--- src/rtl/bsa_ram_loader.sv ---
// Fill stage for the binary-search RAM: accepts DEPTH bytes over valid/ready,
// writes them to addresses 0..DEPTH-1 and tracks whether the stream is non-decreasing.
module bsa_ram_loader #(
  parameter int DEPTH = 32,
  parameter int AW    = 5,
  parameter int DW    = 8
) (
  input  logic          clk,
  input  logic          reset,
  input  logic          load,
  input  logic [DW-1:0] in_data,
  input  logic          in_valid,
  output logic          in_ready,
  output logic          wren,
  output logic [AW-1:0] wr_addr,
  output logic [DW-1:0] wr_data,
  output logic [AW:0]   Count,
  output logic          Done,
  output logic          Sorted
);

  typedef enum logic [1:0] {S_IDLE, S_LOAD, S_WAIT, S_DONE} state_t;

  localparam logic [AW:0] LAST = (AW+1)'(DEPTH - 1);

  state_t        state;
  logic [DW-1:0] prev;
  logic          accept;

  always_comb begin
    in_ready = (state == S_LOAD);
    accept   = in_ready & in_valid;
  end

  always_ff @(posedge clk or negedge reset) begin
    if (!reset) begin
      state   <= S_IDLE;
      wren    <= 1'b0;
      wr_addr <= '0;
      wr_data <= '0;
      Count   <= '0;
      Done    <= 1'b0;
      Sorted  <= 1'b0;
      prev    <= '0;
    end else begin
      case (state)
        S_IDLE, S_DONE: begin
          wren <= 1'b0;
          if (load) begin
            state  <= S_LOAD;
            Count  <= '0;
            Sorted <= 1'b1;
            Done   <= 1'b0;
          end
        end
        S_LOAD: begin
          wren <= accept;
          if (accept) begin
            wr_addr <= Count[AW-1:0];
            wr_data <= in_data;
            Count   <= Count + (AW+1)'(1);
            prev    <= in_data;
            // first byte has no predecessor; prev is stale from the last fill
            if (Count != '0 && in_data < prev)
              Sorted <= 1'b0;
            if (Count == LAST)
              state <= S_WAIT;
          end
        end
        S_WAIT: begin
          wren  <= 1'b0;
          Done  <= 1'b1;
          state <= S_DONE;
        end
        default: begin
          wren  <= 1'b0;
          state <= S_IDLE;
        end
      endcase
    end
  end

endmodule

--- config.mk ---
export PLATFORM = ihp-sg13g2
export DESIGN_NAME = bsa_ram_loader
export DESIGN_NICKNAME = d
export VERILOG_FILES = /design/src/rtl/bsa_ram_loader.sv
export SDC_FILE = /design/constraint.sdc
export NUM_CORES = 1
export LEC_CHECK = 0
export BUFFER_PORTS_ARGS = -buffer_cell sg13g2_buf_2
export CORE_MARGIN = 20
export CORE_UTILIZATION = 47
export DETAILED_ROUTE_END_ITERATION = 6
export PLACE_DENSITY = 0.82
export SYNTH_ARGS = -nofsm -noshare
export SYNTH_HDL_FRONTEND = slang
export SYNTH_SLANG_ARGS = --single-unit
--- constraint.sdc ---
create_clock -name clk -period 1.2 [get_ports clk]
set_input_delay 0.36 -clock clk [delete_from_list [all_inputs] [get_ports clk]]
set_output_delay 0.36 -clock clk [all_outputs]
set_load 0.01 [all_outputs]
After elaboration in Yosys (flattened, before gate mapping)
Cells that the tools add are included.
{"block": "totals", "elab_cells": 44, "register_bits": 24, "input_bits": 12, "out_inout_bits": 23}
{"block": "op_classes", "n_mux": 14, "eq_ne": 8, "add_sub_neg": 1, "reduce_logical": 12, "bitwise_logic": 1, "magnitude_cmp": 1}
{"operator": "$mux 6", "n": 2}
{"operator": "$pmux 6 s2", "n": 1}
{"operator": "$lt 8x8->1", "n": 1}
{"operator": "$add 6x1->6 const B", "n": 1}
{"operator": "$eq 6x5->1 const B", "n": 1}
{"operator": "$mux 2", "n": 3}
{"operator": "$ne 2x1->1 const B", "n": 3}
{"operator": "$pmux 1 s2", "n": 3}
{"operator": "$pmux 2 s3", "n": 1}
{"operator": "$reduce_and 3->1", "n": 2}
{"operator": "$reduce_bool 6->1", "n": 1}
{"operator": "$eq 2x2->1 const B", "n": 2}
{"operator": "$mux 1", "n": 4}
{"operator": "$reduce_and 2->1", "n": 2}
{"operator": "$reduce_and 4->1", "n": 1}
{"operator": "$reduce_bool 2->1", "n": 2}
{"operator": "$reduce_or 3->1", "n": 1}
{"operator": "$eq 2x1->1 const B", "n": 1}
{"operator": "$logic_not 2->1", "n": 1}
{"operator": "$ne 2x2->1 const B", "n": 1}
{"operator": "$reduce_or 2->1", "n": 1}
{"operator": "$and 1x1->1", "n": 1}
{"operator": "$logic_and 1x1->1", "n": 1}

Logic depth before layout (Yosys ltp)
Gate-level depths: netlist of run 1.
{"block": "logic_depth", "depth_word": 5, "ltp_mapped": 5, "depth_no_buf": 5}

Worst setup path before layout of run 1
No wires, ideal clock.
{"block": "synth_timing", "path_type": "input to register", "from": "in in_valid", "to": "reg Count[5]", "path_slack_ps": 188, "path_buffers": 0, "required_ps": 1079, "path_stages": 5, "t_arrival_ps": 891, "setup_time_ps": 121, "path_cell_list": "nand3b_1 > nor2_2 > nand3_1 > xor2_1 > nor2_1"}
{"block": "synth_between", "elab_chain_cells": 3}
{"element": "start: declaration", "line_no": "12", "rtl": "input logic in_valid,"}
{"element": "$and 1x1->1", "line_no": "32", "rtl": "accept = in_ready & in_valid;"}
{"element": "$ne 2x1->1 (no source line)"}
{"element": "$reduce_and 3->1 (no source line)"}
{"element": "end signal: assignment", "line_no": "61", "rtl": "Count <= Count + (AW+1)'(1);"}
{"element": "end: declaration", "line_no": "17", "rtl": "output logic [AW:0] Count,"}
No other way between the ends.
A chain may end at the register's enable or synchronous reset.

Worst setup path after layout of run 1
{"block": "layout_timing", "from": "reg state[1]", "to": "out in_ready"}
{"block": "layout_between", "elab_chain_cells": 1}
{"element": "start: declaration", "line_no": "26", "rtl": "state_t state;"}
{"element": "start signal: assignment", "line_no": "37", "rtl": "state <= S_IDLE;"}
{"element": "start signal: assignment", "line_no": "50", "rtl": "state <= S_LOAD;"}
{"element": "start signal: assignment", "line_no": "67", "rtl": "state <= S_WAIT;"}
{"element": "$eq 2x1->1", "line_no": "31", "rtl": "in_ready = (state == S_LOAD);"}
{"element": "end: declaration", "line_no": "13", "rtl": "output logic in_ready,"}
No other way between the ends.

==> results of run 1 <==
-- layout make-up --
cell class / count / area (um2)
Fill cell: 219 / 1510
Sequential cell: 24 / 1180
Multi-Input combinational cell: 71 / 744
Timing Repair Buffer: 44 / 390
Inverter: 15 / 83.5
Clock buffer: 5 / 45.4
-- how the worst min path moves through the flow --
stage / endpoint / slack, ns / cells past startpoint
final: wr_addr[0]$_DFFE_PN0P_ / 0.32 / 2
after global routing: Done$_DFFE_PN0P_ / 0.34 / 2
after CTS: wr_addr[0]$_DFFE_PN0P_ / 0.31 / 2
after detailed placement: wr_addr[0]$_DFFE_PN0P_ / 0.29 / 2
after global placement: Done$_DFFE_PN0P_ / 0.28 / 2
after floorplan: Done$_DFFE_PN0P_ / 0.30 / 2
-- critical path: cells and delay by family, from the launching register on --
family	cells	cell delay [ns]
and+or+nand+nor	1	0.08
DFF	1	0.20
buffers and inverters	3	0.23
-- metrics by stage --
step | hold WS [ns] | instance area, um2 | power [W] | utilization, % | setup WS (ns)
CTS | 0.313 | 2430 | 0.00236 | 61.7 | 0.0981
global placement | 0.284 | 2390 | 0.00210 | 60.5 | 0.114
floorplan | 0.297 | 2030 | 0.00183 | - | 0.188
global route | 0.335 | 2440 | 0.00246 | 61.8 | 0.0399
finish | 0.317 | 2440 | 0.00234 | 61.8 | 0.137
detailed placement | 0.291 | 2390 | 0.00213 | 60.5 | 0.0522
-- cells in the mapped netlist (all sizes together) (2+ instances only) --
cell type,instances
mux2,7
nand3,5
nor2,9
nand2,10
nand2b,3
dfrbpq,24
xor2,5
inv,15
a221oi,3
a21oi,4
buf,2
nor3,3
nor2b,2
o21ai,14
-- routing by layer --
layer   vias to the layer above  track usage [%]
Metal2                      392             15.8
Metal3                       16             6.61
Metal5                        -                0
Metal4                        0                0
Metal1                      488                -
-- state kept, by name (all words and copies together), names as in the netlist --
name,flops
prev,8
Count,6
wr_addr,5
state,2
Done,1
Sorted,1
wren,1
-- power by group through the flow --
stage | Clock, W | Combinational, W | Sequential [W]
floorplan | 0 | 0.000251 | 0.00158
global placement | 0 | 0.000551 | 0.00155
detailed placement | 0 | 0.000568 | 0.00156
CTS | 0.000242 | 0.000569 | 0.00155
global route | 0.000273 | 0.000623 | 0.00157
finish | 0.000240 | 0.000558 | 0.00154
-- cells by family after synthesis --
kind of cell	count (synthesis)	synth area share, %
and+or+nand+nor	35	14.6
buffers and inverters	17	5.55
DFF	24	58.0
muxes	7	6.26
xor gates and xnor gates	6	4.29
AOI/OAI and AO/OA	23	11.4
-- what timing repair did --
action | in CTS | in global routing
gates resized for setup | 0 | 1
endpoints found under the setup margin | 0 | 1
hold endpoints to repair | 0 | 0
==> impl_metrics.ini, run 1 <==
[outcome]
outcome = completed

[yosys]
synth_top_area_share_pct = 58.0
synth_nets = 124
syn-cell-area_um2 = 2030
yosys.cell_types.count = 22
yosysSeqAreaShare_pct = 58.0
ys_ff_latch = 24
synth_cells = 112
synth_area_leader_cell = dfrbpq_1
synthTopCellsByArea = dfrbpq_1 58%, mux2_1 6.3%, o21ai_1 6.3%
ys_warn_count = 1
ys.flop_type = dfrbpq_1
syn_area_per_cell_um2 = 18.1

[place]
hpwl_um = 3120
place.gp.congestion = 0.488
place.port_buffers = 34
dp_cells = 154

[setup_path]
reg2reg_to = prev[3]$_DFFE_PN0P_
crit_end = in_ready
cp.arrival_ns = 0.70
r2r_slack_ns = 0.18
startpoint = state[1]$_DFFE_PN0P_
slowest_delay_ns = 0.20
cp_slowest_cell = dfrbpq_1
rr_worst_depth = 5
endpoint_kind = output pin
start_kind = flip-flop
cp_max_fo = 4
path_class = reg -> out
required_ns = 0.84
cpMostUsedCell = inv_1
crit_chain = inv_1 > nand2_2 > inv_1 > buf_2
r2r-start = state[0]$_DFFE_PN0P_

[routing]
wl_metal3_um = 1440
viasPerCell = 5.64
wl_per_cell_um = 24.3
initialDrtViolationCount = 31
wl_metal4_um = 106
drt_pass1_iterations = 4
antenna_left = 0
wl_um = 3860
highest-signal-layer = Metal4
num_vias = 896
wl_metal2_um = 2310
drc = 0

[timing]
fmax_ghz = 0.941
slew_headroom_pct = 91.0
fin_crit_ns = 1.06
rsz0062_at_grt = no
tightest_slew_ns = 0.226
finClkSkew_ns = 0.00559
drv_fanout = 0
hold_viol = 0
setup_viol = 0
slew_viol_final = 0
tns_ns = 0
timing.final.crit_share_pct = 88.6

[layout]
layout_commonest_cell = buf_2
num_antenna_cells = 0
area_delta_synth_final_pct = 20.2
nNetsFinal = 173
drive_above_1_share_pct = 27.7
final_cell_mix = 40 x buf_2, 24 x dfrbpq_1, 14 x inv_1, 14 x o21ai_1, 9 x nand2_1
fin_cells = 159

[clocking]
cts_num_sinks = 24
clock_latency_ns = 0.20
clockRootBuffer = buf_2
cts_tree = done
numCtsBuffers = 5
cts-htree-levels = 2
clk_pin_slew_ns = 0.06
hold_buffers = 0
cts_setup_buffers = 0
cts_buffer_depth = 2

[power_and_ir_drop]
combPwrFrac_pct = 23.8
power_density_nw_per_um2 = 960
clkPwrFrac_pct = 10.2
seqPwrFrac_pct = 65.9
cell_internal_pwr_w = 0.00177
power_leakage_nw = 104
swShare_pct = 24.4
switchingPower_w = 0.000572
irDropWorstVdd_mv = 4.53

[die]
tapCellCount = 0
die_area_um2 = 11200
core_um2 = 3950
start_util_pct = 51.4
die_w_um = 106
pin_count = 35
fp-row-count = 16
die_h_um = 106

[grt]
grt_first_pass_wirelength_um = 6240
grt_usage_pct = 5.29
grt_max_degree = 9
grt_pass1_vias = 971
antenna_found_initial = 0
grt_overflow = 0

[worst_hold_path]
worstHoldStart = wr_addr[0]$_DFFE_PN0P_
hold_class = reg -> reg

[job]
maxCapViolCount = 0
No activity file was read; power rests on OpenSTA's default activity.
==> run 2, diff against run 1 <==
Settings changed: CTS_BUF_LIST set to sg13g2_buf_4.
==> run 2 against run 1 <==
Clock power is 30% higher. First-iteration DRC count is 13% higher. Sequential power hardly changed. Via count is 0.56% lower. Final area is 0.97% higher. Fmax is 0.87% lower. Flip-flop and latch count stayed put. Power is 3.3% higher. Die area stayed put. Combinational power hardly changed. Sequential share of layout area is 0.46 points lower. Setup slack worse by 0.0093 ns. Highest routed layer unchanged.
==> impl_metrics.ini, run 2 (same netlist as run 1, synthesis figures left out) <==
[timing]
fin_crit_ns = 1.07
tns_ns = 0
tightest_slew_ns = 0.221
finClkSkew_ns = 0.00298
hold_viol = 0
slew_headroom_pct = 91.2
drv_fanout = 0
holdWs_ns = 0.312
setup_viol = 0
fmax_ghz = 0.933
timing.final.crit_share_pct = 89.3
rsz0062_at_grt = no
slew_viol_final = 0

[power_and_ir_drop]
power_leakage_nw = 104
irDropWorstVdd_mv = 6.69
power_density_nw_per_um2 = 982

[setup_path]
endpoint_kind = output pin
cpMostUsedCell = inv_1
cp.arrival_ns = 0.71
cp_max_fo = 4
crit_family = buffers and inverters
slowest_delay_ns = 0.19
cp_slowest_cell = dfrbpq_1
start_kind = flip-flop
required_ns = 0.84
crit_chain = inv_1 > nand2_1 > inv_1 > buf_2
path_class = reg -> out
cp_num_buf_inv = 3

[die]
fp-row-count = 16
die_h_um = 106
tapCellCount = 0
die_w_um = 106
start_util_pct = 51.4
core_um2 = 3950
pin_count = 35
die_area_um2 = 11200

[layout]
largest_reg_flops = 8
regMostFlops = prev
reg.largest.list = prev x8, Count x6, wr_addr x5
final_cell_mix = 35 x buf_2, 24 x dfrbpq_1, 14 x inv_1, 14 x o21ai_1, 10 x nand2_1
nNetsFinal = 173
num_antenna_cells = 0
fin_cells = 159
layout_commonest_cell = buf_2
drive_above_1_share_pct = 27.0
area_delta_synth_final_pct = 21.4

[worst_hold_path]
hold_class = reg -> reg

[clocking]
ctsResizeCount = 0
cts_tree = done
clock_latency_ns = 0.19
cts_setup_buffers = 0
numCtsBuffers = 5
cts-htree-levels = 2
hold_buffers = 0
cts_buffer_depth = 2
clk_pin_slew_ns = 0.04
cts_num_sinks = 24
clockRootBuffer = buf_4

[grt]
metal2_usage_pct = 15.5
antenna_found_initial = 0
grt_usage_pct = 5.22
grt_max_degree = 9
grt_use_metal3_pct = 6.61
grt_first_pass_wirelength_um = 6160
busiest_layer = Metal2
use_metal4_pct = 0
grt_overflow = 0
grt_pass1_vias = 971

[routing]
num_vias = 891
drc = 0
antenna_left = 0
drt_pass1_iterations = 4
initialDrtViolationCount = 35
viasPerCell = 5.60
wl_per_cell_um = 24.1
wl_um = 3830

[place]
hpwl_um = 3120
place.port_buffers = 34
dp_cells = 154
place.gp.congestion = 0.488

[outcome]
outcome = completed

[job]
maxCapViolCount = 0
## run 2: changes by cell type in the layout (fill, tap and decap cells not counted)
cell / change
buf_2: -5
nand2_2: -1
buf_4: +5
nand2_1: +1
## run 2: power breakdown
group / switching (W) / total [W] / internal [W]
Sequential: 0.000150 / 0.00155 / 0.00140
Combinational: 0.000264 / 0.000556 / 0.000292
Clock: 0.000158 / 0.000312 / 0.000153
Total: 0.000572 / 0.00242 / 0.00185
## run 2: path summary, 6_finish.rpt
check	start	to	cells past startpoint	slack, ns
max	state[1]$_DFFE_PN0P_	in_ready	4	0.13
min	prev[1]$_DFFE_PN0P_	prev[1]$_DFFE_PN0P_	2	0.31
max reg2reg	state[0]$_DFFE_PN0P_	prev[3]$_DFFE_PN0P_	5	0.20
min reg2reg	prev[1]$_DFFE_PN0P_	prev[1]$_DFFE_PN0P_	2	0.31
max in group asynchronous	reset	Count[4]$_DFFE_PN0P_	2	0.51
min in group asynchronous	reset	prev[0]$_DFFE_PN0P_	1	0.39
## run 2: layer usage
metal	routed length [um]	vias to the layer above
Metal4	105	0
Metal2	2290	385
Metal1	-	490
Metal5	0	-
Metal3	1430	16
## run 2: stage by stage
step	util (%)	setup WS, ns	power, W	instance area [um2]
2_1_floorplan	-	0.188	0.00183	2030
3_3_place_gp	60.5	0.114	0.00210	2390
3_5_place_dp	60.5	0.0522	0.00213	2390
4_1_cts	62.4	0.119	0.00244	2460
5_1_grt	62.4	0.0281	0.00254	2460
6_report	62.4	0.128	0.00242	2460
## run 2: tightest hold or removal path, delay by kind of cell (launching register included)
family	cells	cell delay (ns)
and+or+nand+nor	1	0.04
AOI/OAI and AO/OA	1	0.04
DFF	1	0.20
## run 2: area by class of cell
class | count | area, um2
clock buffers | 5 | 72.6
fillers | 215 | 1490
inverters | 15 | 83.5
multi-input cells | 71 | 740
flip-flops and latches | 24 | 1180
repair buffers | 44 | 390
==> run 3, diff against run 2 <==
Settings changed: CORE_MARGIN 20 to 17, CTS_BUF_LIST sg13g2_buf_4 to sg13g2_buf_8.
==> run 3 against run 2 <==
First-iteration DRC count up 46%. Largest cell class unchanged. Largest power group unchanged. Fmax up 3.6%. Die area down 11%. Critical path type is now in -> reg.
==> impl_metrics.ini, run 3 (same netlist as run 1, synthesis figures left out) <==
[setup_path]
endpoint_kind = flip-flop
required_ns = 1.22
start_kind = input pin
path_class = in -> reg
cp.arrival_ns = 1.05
cp_max_fo = 6
rr_worst_depth = 6

[routing]
drc = 0
num_vias = 904
initialDrtViolationCount = 51
wl_per_cell_um = 23.2
viasPerCell = 5.76
antenna_left = 0
wl_um = 3640
drt_pass1_iterations = 5

[die]
fp-row-count = 16
tapCellCount = 0
core_um2 = 3950
pin_count = 35
die_area_um2 = 9940
die_w_um = 99.7
die_h_um = 99.7
start_util_pct = 51.4

[grt]
grt_usage_pct = 5.49
antenna_found_initial = 0
grt_pass1_vias = 911
grt_overflow = 0
grt_max_degree = 9
grt_first_pass_wirelength_um = 5800

[clocking]
clk_pin_slew_ns = 0.03
cts-htree-levels = 2
ctsResizeCount = 0
clock_latency_ns = 0.14
numCtsBuffers = 5
cts_tree = done
cts_setup_buffers = 0
clockRootBuffer = buf_8
cts_buffer_depth = 2
cts_num_sinks = 24
hold_buffers = 0

[timing]
drv_fanout = 0
fin_crit_ns = 1.03
rsz0062_at_grt = no
tightest_slew_ns = 0.228
fmax_ghz = 0.967
slew_headroom_pct = 90.9
hold_viol = 0
timing.final.crit_share_pct = 86.2
tns_ns = 0
slew_viol_final = 0
layout_setup_ws_ns = 0.165
finClkSkew_ns = 0.00182
setup_viol = 0

[layout]
area_delta_synth_final_pct = 22.5
seq_area_um2 = 1180
final_cell_mix = 34 x buf_2, 24 x dfrbpq_1, 14 x inv_1, 14 x o21ai_1, 10 x nand2_1
layout_commonest_cell = buf_2
fin_cells = 157
multi_input_area_um2 = 740
drive_above_1_share_pct = 26.1
regMostFlops = prev
reg.largest.list = prev x8, Count x6, wr_addr x5
fillers = 207
nNetsFinal = 171
num_antenna_cells = 0
largest_reg_flops = 8

[worst_hold_path]
holdPathStages = 2
hold_class = reg -> reg

[power_and_ir_drop]
power_leakage_nw = 105
power_density_nw_per_um2 = 1040
irDropWorstVdd_mv = 5.43

[place]
dpl_worst_slack_ns = 0.0254
dp_cells = 152
place.gp.congestion = 0.473
place.port_buffers = 34
hpwl_um = 2990

[outcome]
outcome = completed

[job]
maxCapViolCount = 0
==> run 3: changes by cell type in the layout (fill, tap and decap cells not counted), sizes merged <==
cell  previous run  this run
buf             49        47
==> run 3: path summary, 6_finish.rpt <==
check,start,end,slack (ns)
worst min register to register,Done$_DFFE_PN0P_,Done$_DFFE_PN0P_,0.30
worst max register to register,state[0]$_DFFE_PN0P_,Count[1]$_DFFE_PN0P_,0.19
worst max-delay path,in_valid,Count[1]$_DFFE_PN0P_,0.17
worst min-delay path,Done$_DFFE_PN0P_,Done$_DFFE_PN0P_,0.30
min in group asynchronous,reset,prev[2]$_DFFE_PN0P_,0.45
max in group asynchronous,reset,Count[5]$_DFFE_PN0P_,0.45
==> run 3: routing by layer <==
metal,vias to the layer above,share of wire (%),global-route usage [%],wire (um)
Metal5,-,0.66,0,24
Metal4,2,2.6,0,95
Metal3,27,36,7.34,1320
Metal2,385,60,15.7,2200
Metal1,490,-,-,-
==> run 3: final cells by class <==
cell class,count,share of cell area (%)
Clock buffer,5,4.75
Sequential cell,24,47.3
Inverter,15,3.36
Multi-Input combinational cell,71,29.8
Timing Repair Buffer,42,14.8
==> run 3: critical path, stage by stage <==
cell and delay (ns):
buf_2 0.06, nand3b_1 0.13, buf_1 0.16, inv_2 0.06, nand2_1 0.10, xor2_1 0.12, nor2_1 0.05
==> run 3: power breakdown <==
part	internal (W)	total, W	switching (W)
clock network	0.000307	0.000486	0.000179
registers	0.00140	0.00155	0.000148
logic	0.000287	0.000550	0.000263
==> run 3: per-stage QoR <==
stage	util [%]	total power [W]	instance area (um2)	hold slack (ns)
after global routing	62.9	0.00271	2480	0.332
after detailed placement	59.9	0.00212	2370	0.297
after CTS	62.9	0.00261	2480	0.300
after global placement	59.9	0.00209	2370	0.285
final	62.9	0.00259	2480	0.300
after floorplan	-	0.00183	2030	0.297
